**config.mk**
```make
export PLATFORM = asap7
export DESIGN_NAME = seq_alu_par
export DESIGN_NICKNAME = d
export VERILOG_FILES = /design/src/rtl/alu_pkg.sv /design/src/rtl/seq_alu_mul.sv /design/src/rtl/seq_alu_par.sv
export SDC_FILE = /design/constraint.sdc
export NUM_CORES = 1
export LEC_CHECK = 0
export BUFFER_PORTS_ARGS = -buffer_cell BUFx2_ASAP7_75t_R
export CAP_MARGIN = 20
export CORE_MARGIN = 2
export CORE_UTILIZATION = 45
export CORNER = WC
export CTS_BUF_LIST = BUFx2_ASAP7_75t_R BUFx4_ASAP7_75t_R BUFx8_ASAP7_75t_R
export DETAILED_ROUTE_END_ITERATION = 10
export PLACE_DENSITY = 0.67
export REMOVE_ABC_BUFFERS = 1
export SLEW_MARGIN = 20
export SYNTH_ARGS = -nofsm -noshare
export SYNTH_HDL_FRONTEND = slang
export SYNTH_SLANG_ARGS = --single-unit
export TNS_END_PERCENT = 1
```
**constraint.sdc**
```tcl
# times in ps, capacitances in fF
create_clock -name clk -period 1100 [get_ports clk]
set_input_delay 55 -clock clk [delete_from_list [all_inputs] [get_ports clk]]
set_output_delay 55 -clock clk [all_outputs]
set_load 0.5 [all_outputs]
```
**src/rtl/alu_pkg.sv**
```systemverilog
// alu_pkg: shared opcode and FSM state types for seq_alu_par
package alu_pkg;
  typedef enum logic [2:0] {
    OP_NEG   = 3'b000,
    OP_INC   = 3'b001,
    OP_ADC   = 3'b010,
    OP_ADDSH = 3'b011,
    OP_AND   = 3'b100,
    OP_OR    = 3'b101,
    OP_CAT   = 3'b110,
    OP_MUL   = 3'b111
  } op_t;
  typedef enum logic {ST_IDLE, ST_MUL} state_t;
endpackage

```
**src/rtl/seq_alu_mul.sv**
```systemverilog
// seq_alu_mul: shift-add multiplier, one iteration per edge while i_run
module seq_alu_mul #(
  parameter int WIDTH = 16
) (
  input  logic             clk,
  input  logic             rst,
  input  logic             i_load,
  input  logic             i_run,
  input  logic [WIDTH-1:0] i_a,
  input  logic [WIDTH-1:0] i_b,
  output logic             o_last,
  output logic [WIDTH-1:0] o_prod
);
  localparam int CW = $clog2(WIDTH) + 1;
  logic [WIDTH-1:0] r_acc;
  logic [WIDTH-1:0] r_mcand;
  logic [WIDTH-1:0] r_mplier;
  logic [CW-1:0]    r_cnt;
  // o_prod is the accumulator after the current iteration, so the final edge can register it directly
  assign o_prod = r_acc + (r_mplier[0] ? r_mcand : '0);
  assign o_last = r_cnt == CW'(WIDTH - 1);
  always_ff @(posedge clk) begin
    if (rst) begin
      r_acc    <= '0;
      r_mcand  <= '0;
      r_mplier <= '0;
      r_cnt    <= '0;
    end else if (i_load) begin
      r_acc    <= '0;
      r_mcand  <= i_a;
      r_mplier <= i_b;
      r_cnt    <= '0;
    end else if (i_run) begin
      r_acc    <= o_prod;
      r_mcand  <= r_mcand << 1;
      r_mplier <= r_mplier >> 1;
      r_cnt    <= r_cnt + 1'b1;
    end
  end
endmodule

```
**src/rtl/seq_alu_par.sv**
```systemverilog
// seq_alu_par: registered ALU, single-cycle ops plus a WIDTH-cycle multiply
module seq_alu_par
  import alu_pkg::*;
#(
  parameter int WIDTH = 16
) (
  input  logic             clk,
  input  logic             rst,
  input  logic             start,
  input  logic [WIDTH-1:0] a,
  input  logic [WIDTH-1:0] b,
  input  logic             cin,
  input  logic [2:0]       opc,
  output logic             busy,
  output logic             done,
  output logic [WIDTH-1:0] w,
  output logic             zer,
  output logic             neg,
  output logic             cout,
  output logic             ovf
);
  state_t           r_state;
  op_t              w_op;
  logic [WIDTH-1:0] w_op2;
  logic [WIDTH:0]   w_sum;
  logic             w_add_ovf;
  logic [WIDTH-1:0] w_res;
  logic             w_c;
  logic             w_o;
  logic [WIDTH-1:0] w_prod;
  logic             w_last;
  logic             w_accept;
  logic             w_upd;
  logic [WIDTH-1:0] w_nxt;
  assign w_op      = op_t'(opc);
  assign w_accept  = r_state == ST_IDLE && start;
  assign w_op2     = w_op == OP_INC ? WIDTH'(1) : w_op == OP_ADDSH ? {1'b0, b[WIDTH-1:1]} : b;
  assign w_sum     = {1'b0, a} + {1'b0, w_op2} + {{WIDTH{1'b0}}, w_op == OP_ADC && cin};
  assign w_add_ovf = a[WIDTH-1] == w_op2[WIDTH-1] && w_sum[WIDTH-1] != a[WIDTH-1];
  always_comb begin
    w_res = '0;
    w_c   = 1'b0;
    w_o   = 1'b0;
    case (w_op)
      OP_NEG: begin
        w_res = -a;
        w_c   = a == '0;
        w_o   = a == {1'b1, {(WIDTH-1){1'b0}}};
      end
      OP_INC, OP_ADC, OP_ADDSH: begin
        w_res = w_sum[WIDTH-1:0];
        w_c   = w_sum[WIDTH];
        w_o   = w_add_ovf;
      end
      OP_AND:  w_res = a & b;
      OP_OR:   w_res = a | b;
      OP_CAT:  w_res = {a[WIDTH/2-1:0], b[WIDTH/2-1:0]};
      default: w_res = '0;
    endcase
  end
  seq_alu_mul #(.WIDTH(WIDTH)) u_mul (
    .clk    (clk),
    .rst    (rst),
    .i_load (w_accept && w_op == OP_MUL),
    .i_run  (r_state == ST_MUL),
    .i_a    (a),
    .i_b    (b),
    .o_last (w_last),
    .o_prod (w_prod)
  );
  assign w_upd = (w_accept && w_op != OP_MUL) || (r_state == ST_MUL && w_last);
  assign w_nxt = r_state == ST_MUL ? w_prod : w_res;
  always_ff @(posedge clk) begin
    if (rst) begin
      r_state <= ST_IDLE;
      busy    <= 1'b0;
      done    <= 1'b0;
      w       <= '0;
      zer     <= 1'b1;
      neg     <= 1'b0;
      cout    <= 1'b0;
      ovf     <= 1'b0;
    end else begin
      done <= w_upd;
      if (w_accept && w_op == OP_MUL) begin
        r_state <= ST_MUL;
        busy    <= 1'b1;
      end else if (r_state == ST_MUL && w_last) begin
        r_state <= ST_IDLE;
        busy    <= 1'b0;
      end
      if (w_upd) begin
        w    <= w_nxt;
        zer  <= w_nxt == '0;
        neg  <= w_nxt[WIDTH-1];
        cout <= r_state == ST_MUL ? 1'b0 : w_c;
        ovf  <= r_state == ST_MUL ? 1'b0 : w_o;
      end
    end
  end
endmodule

```
# Word-level counts from Yosys, hierarchy flattened
# Cells that the tools add are included.
dict set report word_totals {
  in_bits 39
  out_inout_bits 22
  elab_cells 60
  register_bits 75
}
dict set report classes {
  muxes 15
  eq_ne 12
  addsub 5
  reduce_logical 14
  n_bitwise 3
}
# cell count
set op_table {}
lappend op_table {{$mux W16} 8}
lappend op_table {{$pmux W16 S5} 1}
lappend op_table {{$logic_not A16 Y1} 2}
lappend op_table {{$add A16 B16 Y17} 1}
lappend op_table {{$add A17 B1 Y17} 1}
lappend op_table {{$add A16 B16 Y16} 1}
lappend op_table {{$and A16 B16 Y16} 1}
lappend op_table {{$eq A16 B16 Y1 const B} 1}
lappend op_table {{$neg A16 Y16} 1}
lappend op_table {{$or A16 B16 Y16} 1}
lappend op_table {{$eq A3 B3 Y1 const B} 4}
lappend op_table {{$eq A3 B2 Y1 const B} 2}
lappend op_table {{$logic_and A1 B1 Y1} 6}
lappend op_table {{$add A5 B1 Y5 const B} 1}
lappend op_table {{$eq A5 B4 Y1 const B} 1}
lappend op_table {{$mux W1} 4}
lappend op_table {{$pmux W1 S2} 2}
lappend op_table {{$reduce_bool A2 Y1} 2}
lappend op_table {{$eq A3 B1 Y1 const B} 1}
lappend op_table {{$logic_not A3 Y1} 1}
lappend op_table {{$ne A3 B3 Y1 const B} 1}
lappend op_table {{$reduce_or A3 Y1} 1}
lappend op_table {{$reduce_or A2 Y1} 1}
lappend op_table {{$eq A1 B1 Y1} 1}
lappend op_table {{other kinds (3)} 3}

# Depth between registers and ports, before layout
# Gate-level depths: netlist (run 1).
dict set report depth {
  ltp_word 9
  mapped_depth 26
  mapped_depth_nobuf 23
}

# Cells and area by module
# Synthesis (run 1) repeated with hierarchy kept, for this count alone.
dict set report unflattened {
  cells_unflattened 1010
  hier_area_um2 117.923
}
# mod area_per_inst_um2 cells_each instances seq_area_each_um2
set modules_own_cells {}
lappend modules_own_cells {seq_alu_mul 60.842 498 1 15.455}
lappend modules_own_cells {seq_alu_par 57.081 512 1 6.124}

# Worst setup path before layout (run 1)
# No wires, ideal clock.
dict set report synth_timing {
  path_type {register to register}
  startpoint {register u_mul.r_mplier[0]}
  endpoint {register zer}
  period_less_slack_ps 1241.5
  setup_time_ps 28.6
  stages_incl_launch_ff 27
  path_buffers 5
  t_required_ps 1071.4
  path_slack_ps -141.5
  t_arrival_ps 1212.9
  path_cell_list {DFFHQNx1 BUFx3 BUFx3 BUFx2 BUFx2 BUFx2 NOR2x1 FAx1 OA21x2 OR5x1 OA211x2 AO22x1 AO31x2 OA211x2 AND3x1 OR2x2 MAJx2 OAI21x1 FAx1 AND2x2 OR3x1 AO31x2 OA22x2 AND2x2 AND4x1 AND5x1 AO31x2}
}
dict set report synth_via {
  elab_chain_len 4
}
# element line_no
set synth_lines {}
lappend synth_lines {{from (decl)} seq_alu_mul.sv:17} ;# logic [WIDTH-1:0] r_mplier;
lappend synth_lines {{from (signal assigned)} seq_alu_mul.sv:31} ;# r_mplier <= i_b;
lappend synth_lines {{from (signal assigned)} seq_alu_mul.sv:36} ;# r_mplier <= r_mplier >> 1;
lappend synth_lines {{$mux W16} seq_alu_mul.sv:20} ;# assign o_prod = r_acc + (r_mplier[0] ? r_mcand : '0);
lappend synth_lines {{$add A16 B16 Y16} seq_alu_mul.sv:20}
lappend synth_lines {{$mux W16} seq_alu_par.sv:72} ;# assign w_nxt = r_state == ST_MUL ? w_prod : w_res;
lappend synth_lines {{$logic_not A16 Y1} seq_alu_par.sv:94} ;# zer <= w_nxt == '0;
lappend synth_lines {{to (signal assigned)} seq_alu_par.sv:79} ;# zer <= 1'b1;
lappend synth_lines {{to (signal assigned)} seq_alu_par.sv:94}
lappend synth_lines {{to (decl)} seq_alu_par.sv:17} ;# output logic zer,
# Every way passes these cells.
# A chain may end at the register's enable or synchronous reset.

# Final worst setup path (run 1)
dict set report layout_timing {
  startpoint {register u_mul.r_acc[2]}
  endpoint {register zer}
}
dict set report layout_via {
  elab_chain_len 3
}
# element line_no
set layout_lines {}
lappend layout_lines {{from (decl)} seq_alu_mul.sv:15} ;# logic [WIDTH-1:0] r_acc;
lappend layout_lines {{from (signal assigned)} seq_alu_mul.sv:34} ;# r_acc <= o_prod;
lappend layout_lines {{$add A16 B16 Y16} seq_alu_mul.sv:20}
lappend layout_lines {{$mux W16} seq_alu_par.sv:72}
lappend layout_lines {{$logic_not A16 Y1} seq_alu_par.sv:94}
# Every way passes these cells.

==> results of run 1 <==
-- critical path: cells and delay by family, from the launching register on --
family                     cells  cell delay [ps]
adders and majority gates      3              158
buffers and inverters          1               38
and+or+nand+nor                9              357
AOI/OAI and AO/OA             10              399
DFF                            1               91
xor gates and xnor gates       1               60
-- flip-flops by register name, indices dropped and copies added, names as in the netlist --
signal and count:
u_mul.r_acc 16, u_mul.r_mcand 16, u_mul.r_mplier 16, w 16, u_mul.r_cnt 5, cout 1, done 1, ovf 1
r_state 1, zer 1
-- layout by cell type, fill, tap and decap left out, drive strengths merged, types with 7 or more instances in the layout --
cell type  netlist  routed
DFFHQN          74      74
BUF             77     106
AOI21           13      13
AO22            37      37
NOR2            56      56
OR4              7       7
AO21            48      48
INV             72      78
OA22             8       8
OA21            72      72
OA211           30      30
NAND2           29      29
AND3            24      24
AO31             7       7
OR2             46      46
AOI22            8       8
AO32            13      13
OR3             46      46
AND4            26      26
OAI21           19      19
AND2            41      41
MAJ             24      24
XOR2            22      22
XNOR2           25      25
AO221            7       7
AOI211           9       9
-- metal layers --
layer	vias up	share of wire (%)
M1	3139	-
M2	4396	40
M3	366	50
M4	43	8.0
M5	0	2.1
M6	0	0
M7	-	0
-- metrics by stage --
stage / worst slack (ps) / setup TNS (ps)
final: -26.10 / -26.10
after global routing: -51.66 / -51.66
after CTS: -25.86 / -25.86
after detailed placement: -45.87 / -45.87
after global placement: -33.50 / -33.50
after floorplan: -166.6 / -292.5
-- cells by family after synthesis --
group / Yosys count
compound gates: 284
xor+xnor: 47
fa+ha+maj: 29
buf+inv: 149
flops: 74
simple gates: 286
-- area by class of cell --
type / instances / area [um2] / area share [%]
clock buffer: 9 / 0.9185 / 0.8340
clock inverter: 7 / 0.8456 / 0.7678
inverter: 72 / 3.208 / 2.912
multi-input combinational: 646 / 72.75 / 66.06
sequential: 74 / 21.61 / 19.62
tap: 110 / 3.208 / 2.912
timing repair buffer: 97 / 7.596 / 6.897
-- power breakdown --
part	switching, W	leakage (nW)	internal (W)
registers	0.00000161	194	0.0000655
logic	0.0000279	1140	0.0000267
clock network	0.0000269	25.2	0.0000144
total	0.0000564	1360	0.000107
-- timing repair --
action / CTS / global route
pin swaps: 5 / 2
setup buffers: 5 / 0
endpoints found under the setup margin: 1 / 1
gates resized for setup: 4 / 0
-- worst min path at each step --
stage,endpoint,depth (start not counted),slack [ps],startpoint
after floorplan,u_mul.r_mcand[0],1,46,rst
after detailed placement,u_mul.r_cnt[3],1,82,u_mul.r_cnt[3]
after global routing,r_state,3,9,start
final,r_state,3,17,start
after global placement,u_mul.r_cnt[3],1,81,u_mul.r_cnt[3]
after CTS,r_state,3,12,start
==> impl_metrics.toml, run 1 <==
[setup_path]
crit_required_ps = 1177
setup.worst_path.start = "u_mul.r_acc[2]"
crit_chain = "XNOR2x2 -> AO211x2 -> NAND2x1 -> FAx1 -> OA21x2 -> OR5x1 -> OA211x2 -> AO22x2 -> AO31x2 -> OA211x2 -> AND3x2 -> OR2x2 -> MAJx2 -> OAI21x1 -> FAx1 -> BUFx3 -> AND2x2 -> OR3x1 -> AO31x2 -> OA22x2 -> AND2x2 -> AND4x1 -> AND5x1 -> AO31x2"
r2r_cells = 24
arrival_ps = 1203
path_max_fanout = 4
cp-end-kind = "flip-flop"
crit_slowest_cell = "DFFHQNx1"
cp_common_cell = "AO31x2"
worstSetupEndpoint = "zer"
timing.rr.end = "zer"
reg2reg_slack_ps = -26
max_stage_delay_ps = 91
setup.worst_path.class = "reg2reg"
startpoint_type = "flip-flop"
rr_startpoint = "u_mul.r_acc[2]"

[synth]
synth_simple_gate_area_share_pct = 25.38
synth_common_cells = "DFFHQNx1, OA21x2, INVx1"
postSynthCellCount = 869
yosys.area_share.xor_xnor_pct = 7.207
synth_comb_area_leader = "compound AO/OA/AOI/OAI gates"
yosysMostFrequentCell = "DFFHQNx1"
synth_flop_cell = "DFFHQNx1"
synth_fa_ha_area_share_pct = 3.979
ys_ff_latch = 74
synth.distinct_cells = 53
yosysTopAreaCellShare_pct = 20.59
synthArstFlopShare_pct = 0
synthTopCellsByArea = "DFFHQNx1, OA21x2, AO22x1, NOR2x1, OR3x1"
post-synth-top-area-cell = "DFFHQNx1"
netlist_area_um2 = 104.8
syn-mean-instance-area_um2 = 0.1206
yosysSeqAreaShare_pct = 20.59
ys_warn_count = 1
synth_compound_area_share_pct = 32.82

[clock_tree]
cts_buffers = 9
clock-root-buffer = "BUFx4"
cts_tree = "done"
cts_num_sinks = 74
hold_buffers = 0
cts.clk_slew.worst_paths_ps = 43
clock_latency_ps = 97
htreeDepth = 3
ctsLongestPathBuffers = 2

[outcome]
status = "finished, violations left"
violations = "setup timing"

[drt]
via_per_inst = 7.827
wl_m2_um = 947
dr.pass1.iters = 4
route.m4.wl_um = 188
wl_per_cell_um = 2.325
drc = 0
wl_m3_um = 1173
num_vias = 7944
ant_nets = 0
wl_um = 2360
dr.first_iter.drc_count = 151

[global_routing]
grt-ovfl-total = 0
use_m3_pct = 15.61
grt_max_degree = 40
track_usage_pct = 7.554
grt_pass1_wl_um = 3632
grt_busiest_layer = "M2"
first_global_vias = 7095
m2_usage_pct = 17.44
use_m4_pct = 1.640

[power]
ir_drop_mv = 0.5293
power_w = 0.0001642
p_leak_nw = 1355
power_density_nw_per_um2 = 1491

[floorplanning]
core.rowCount = 55
die_w_um = 19.26
die_area_um2 = 370.9
die_h_um = 19.26
io_pins = 61
core-area_um2 = 225.3
initial_core_util_pct = 46.50

[layout]
fin_util_pct = 48.88
drive_above_1_share_pct = 45.86
design_area_um2 = 110.1
area_growth_syn_to_layout_pct = 5.107
antenna_cells = 0
stdcell_count = 1015
fillCellCount = 1205
nNetsFinal = 944

[sta]
setup_ws_ps = -26.10
slew_violations = 0
clock_skew_ps = 6.679
setup_viol = 1
fin_hold_ws_ps = 16.84
fin_crit_ps = 1126
period_share_pct = 102.4
rsz0062_at_grt = "yes"
worstMarginPinSlew_ps = 214.2
max-slew-margin-rel_pct = 33.07
fmax_ghz = 0.8880
report.final.hold_viol_count = 0

[place]
port_buffers = 60
placed_cells = 992
place_hpwl_um = 1814
globalplace.congestion = 0.5648
placed_area_um2 = 107.6

[run]
cap_violations = 0

[hold_path]
min_path_type = "in2reg"
Note: power is estimated with default switching activity, not from simulation.
==> inputs of run 2 (changes only) <==
- CORE_UTILIZATION: 45 -> 50
- PLACE_DENSITY: 0.67 -> 0.73
==> run 2 against run 1 <==
The run still ends with setup timing unresolved. Non-clock buffer count fell by 7. Final cell count down 1.1%. Utilization up 4.0 points. Register-to-register slack improved by 25 ps. Combinational power fell by 1%. Sequential share of layout area is 0.17 points higher. Critical path type unchanged. Critical endpoint unchanged.
==> impl_metrics.toml, run 2 (synthesis gave the netlist of run 1 again) <==
[clock_tree]
clock-root-buffer = "BUFx4"
cts_num_sinks = 74
htreeDepth = 3
ctsLongestPathBuffers = 2
clock_latency_ps = 98
cts_buffers = 9
cts.clk_slew.worst_paths_ps = 43
cts_tree = "done"
hold_buffers = 0

[floorplanning]
die_w_um = 18.48
die_area_um2 = 341.4
core-area_um2 = 206.3
die_h_um = 18.48
io_pins = 61
initial_core_util_pct = 50.79
core.rowCount = 53

[power]
p_clk_share_pct = 25.0
p_comb_share_pct = 33.7
switching_power_w = 0.00005576
power_density_nw_per_um2 = 1494
power.internal_w = 0.0001061
swShare_pct = 34.17
power_w = 0.0001632
ir_drop_mv = 0.4849
p_seq_share_pct = 41.3
p_leak_nw = 1333

[layout]
stdcell_count = 1004
nNetsFinal = 937
area_growth_syn_to_layout_pct = 4.203
layout_commonest_cell = "BUFx2"
drive_above_1_share_pct = 45.55
fillCellCount = 1129
final_cell_mix = "BUFx2, OA21x2, DFFHQNx1"
antenna_cells = 0
regArea_um2 = 21.61
multiInputGateArea_um2 = 72.81

[setup_path]
setup.worst_path.class = "reg2reg"
max_stage_delay_ps = 103
crit_required_ps = 1179
cp-end-kind = "flip-flop"
startpoint_type = "flip-flop"
arrival_ps = 1180
crit_slowest_cell = "DFFHQNx1"
crit_chain = "OR2x2 -> AO211x2 -> NAND2x2 -> FAx1 -> OA21x2 -> OR5x1 -> OA211x2 -> AO22x2 -> AO31x2 -> OA211x2 -> AND3x2 -> OR2x2 -> MAJx2 -> OAI21x1 -> FAx1 -> AND2x2 -> OR3x1 -> AO31x2 -> OA22x2 -> AND2x2 -> AND4x1 -> AND5x1 -> AO31x2"
path_max_fanout = 4
cp_common_cell = "AO31x2"

[sta]
fin_crit_ps = 1101
max-slew-margin-rel_pct = 26.15
setup_ws_ps = -1.163
rsz0062_at_grt = "yes"
tns_ps = -1.163
worstMarginPinSlew_ps = 236.3
slew_violations = 0
report.final.hold_viol_count = 0
setup_viol = 1
fmax_ghz = 0.9081
fin_hold_ws_ps = 17.19
clock_skew_ps = 8.065
period_share_pct = 100.1

[drt]
wl_per_cell_um = 2.283
wl_um = 2292
dr.max_layer_used = "M5"
num_vias = 7886
via_per_inst = 7.855
ant_nets = 0
wl_m3_um = 1129
drc = 0
wl_m2_um = 880
route.m4.wl_um = 219
dr.first_iter.drc_count = 291
dr.pass1.iters = 4

[global_routing]
first_global_vias = 7002
track_usage_pct = 7.988
grt_pass1_wl_um = 3563
grt_max_degree = 40
grt-ovfl-total = 0

[place]
pre_cts_ws_ps = -33.30
globalplace.congestion = 0.5741
placed_cells = 987
place_hpwl_um = 1756
port_buffers = 60

[outcome]
violations = "setup timing"
status = "finished, violations left"

[hold_path]
min_path_type = "in2reg"

[run]
cap_violations = 0
-- run 2: changes by cell type in the layout (fill, tap and decap cells not counted) --
| cell | change |
|---|---|
| BUFx10 | -3 |
| BUFx2 | -5 |
| BUFx5 | +2 |
| BUFx6f | -1 |
| INVx2 | -1 |
| INVx3 | +3 |
| INVx4 | -2 |
| INVx5 | -1 |
| INVx6 | +1 |
| NAND2x1 | -1 |
| NAND2x2 | +1 |
-- run 2: worst paths after layout --
check                                      start                  to  slack [ps]  cells after the start
worst min-delay path                       b[15]  u_mul.r_mplier[15]          17                      3
worst min register to register    u_mul.r_cnt[3]      u_mul.r_cnt[3]          81                      1
worst max register to register  u_mul.r_mcand[1]                 zer          -1                     23
worst max-delay path            u_mul.r_mcand[1]                 zer          -1                     23
-- run 2: through the flow --
stage	util, %	instance area (um2)
after floorplan	-	97.47
after global placement	51.98	107.2
after detailed placement	51.98	107.2
after CTS	52.92	109.2
after global routing	52.92	109.2
final	52.92	109.2
-- run 2: cell type report --
type / instances / share of cell area, %
multi-input cells: 646 / 66.68
clock inverters: 7 / 0.7745
flip-flops and latches: 74 / 19.79
clock buffers: 9 / 0.8412
repair buffers: 90 / 6.142
inverters: 72 / 2.938
well taps: 106 / 2.831
-- run 2: timing repair --
| action | CTS | global route |
|---|---|---|
| pin swaps | 5 | 2 |
| hold endpoints to repair | 0 | 0 |
| resized for setup | 5 | 0 |
| setup buffers | 1 | 0 |
| endpoints found under the setup margin | 1 | 1 |
-- run 2: worst max-delay path, delay by kind of cell, from the launching register on --
| kind | cells | cell delay, ps |
|---|---|---|
| compound gates | 10 | 400 |
| fa+ha+maj | 3 | 161 |
| flops | 1 | 103 |
| simple gates | 10 | 417 |
-- run 2: layer usage --
layer,global-route usage [%],vias up
M7,0,-
M6,0,0
M5,2.026,0
M1,-,3125
M4,1.970,49
M2,18.27,4306
M3,16.35,406
-- run 2: power groups by stage --
| stage | Sequential [W] | Clock, W | Combinational [W] |
|---|---|---|---|
| 3_3_place_gp | 0.0000700 | 0 | 0.0000547 |
| 5_1_grt | 0.0000674 | 0.0000433 | 0.0000576 |
| 6_report | 0.0000673 | 0.0000408 | 0.0000550 |
| 2_1_floorplan | 0.0000703 | 0 | 0.0000408 |
| 4_1_cts | 0.0000673 | 0.0000411 | 0.0000551 |
| 3_5_place_dp | 0.0000700 | 0 | 0.0000549 |
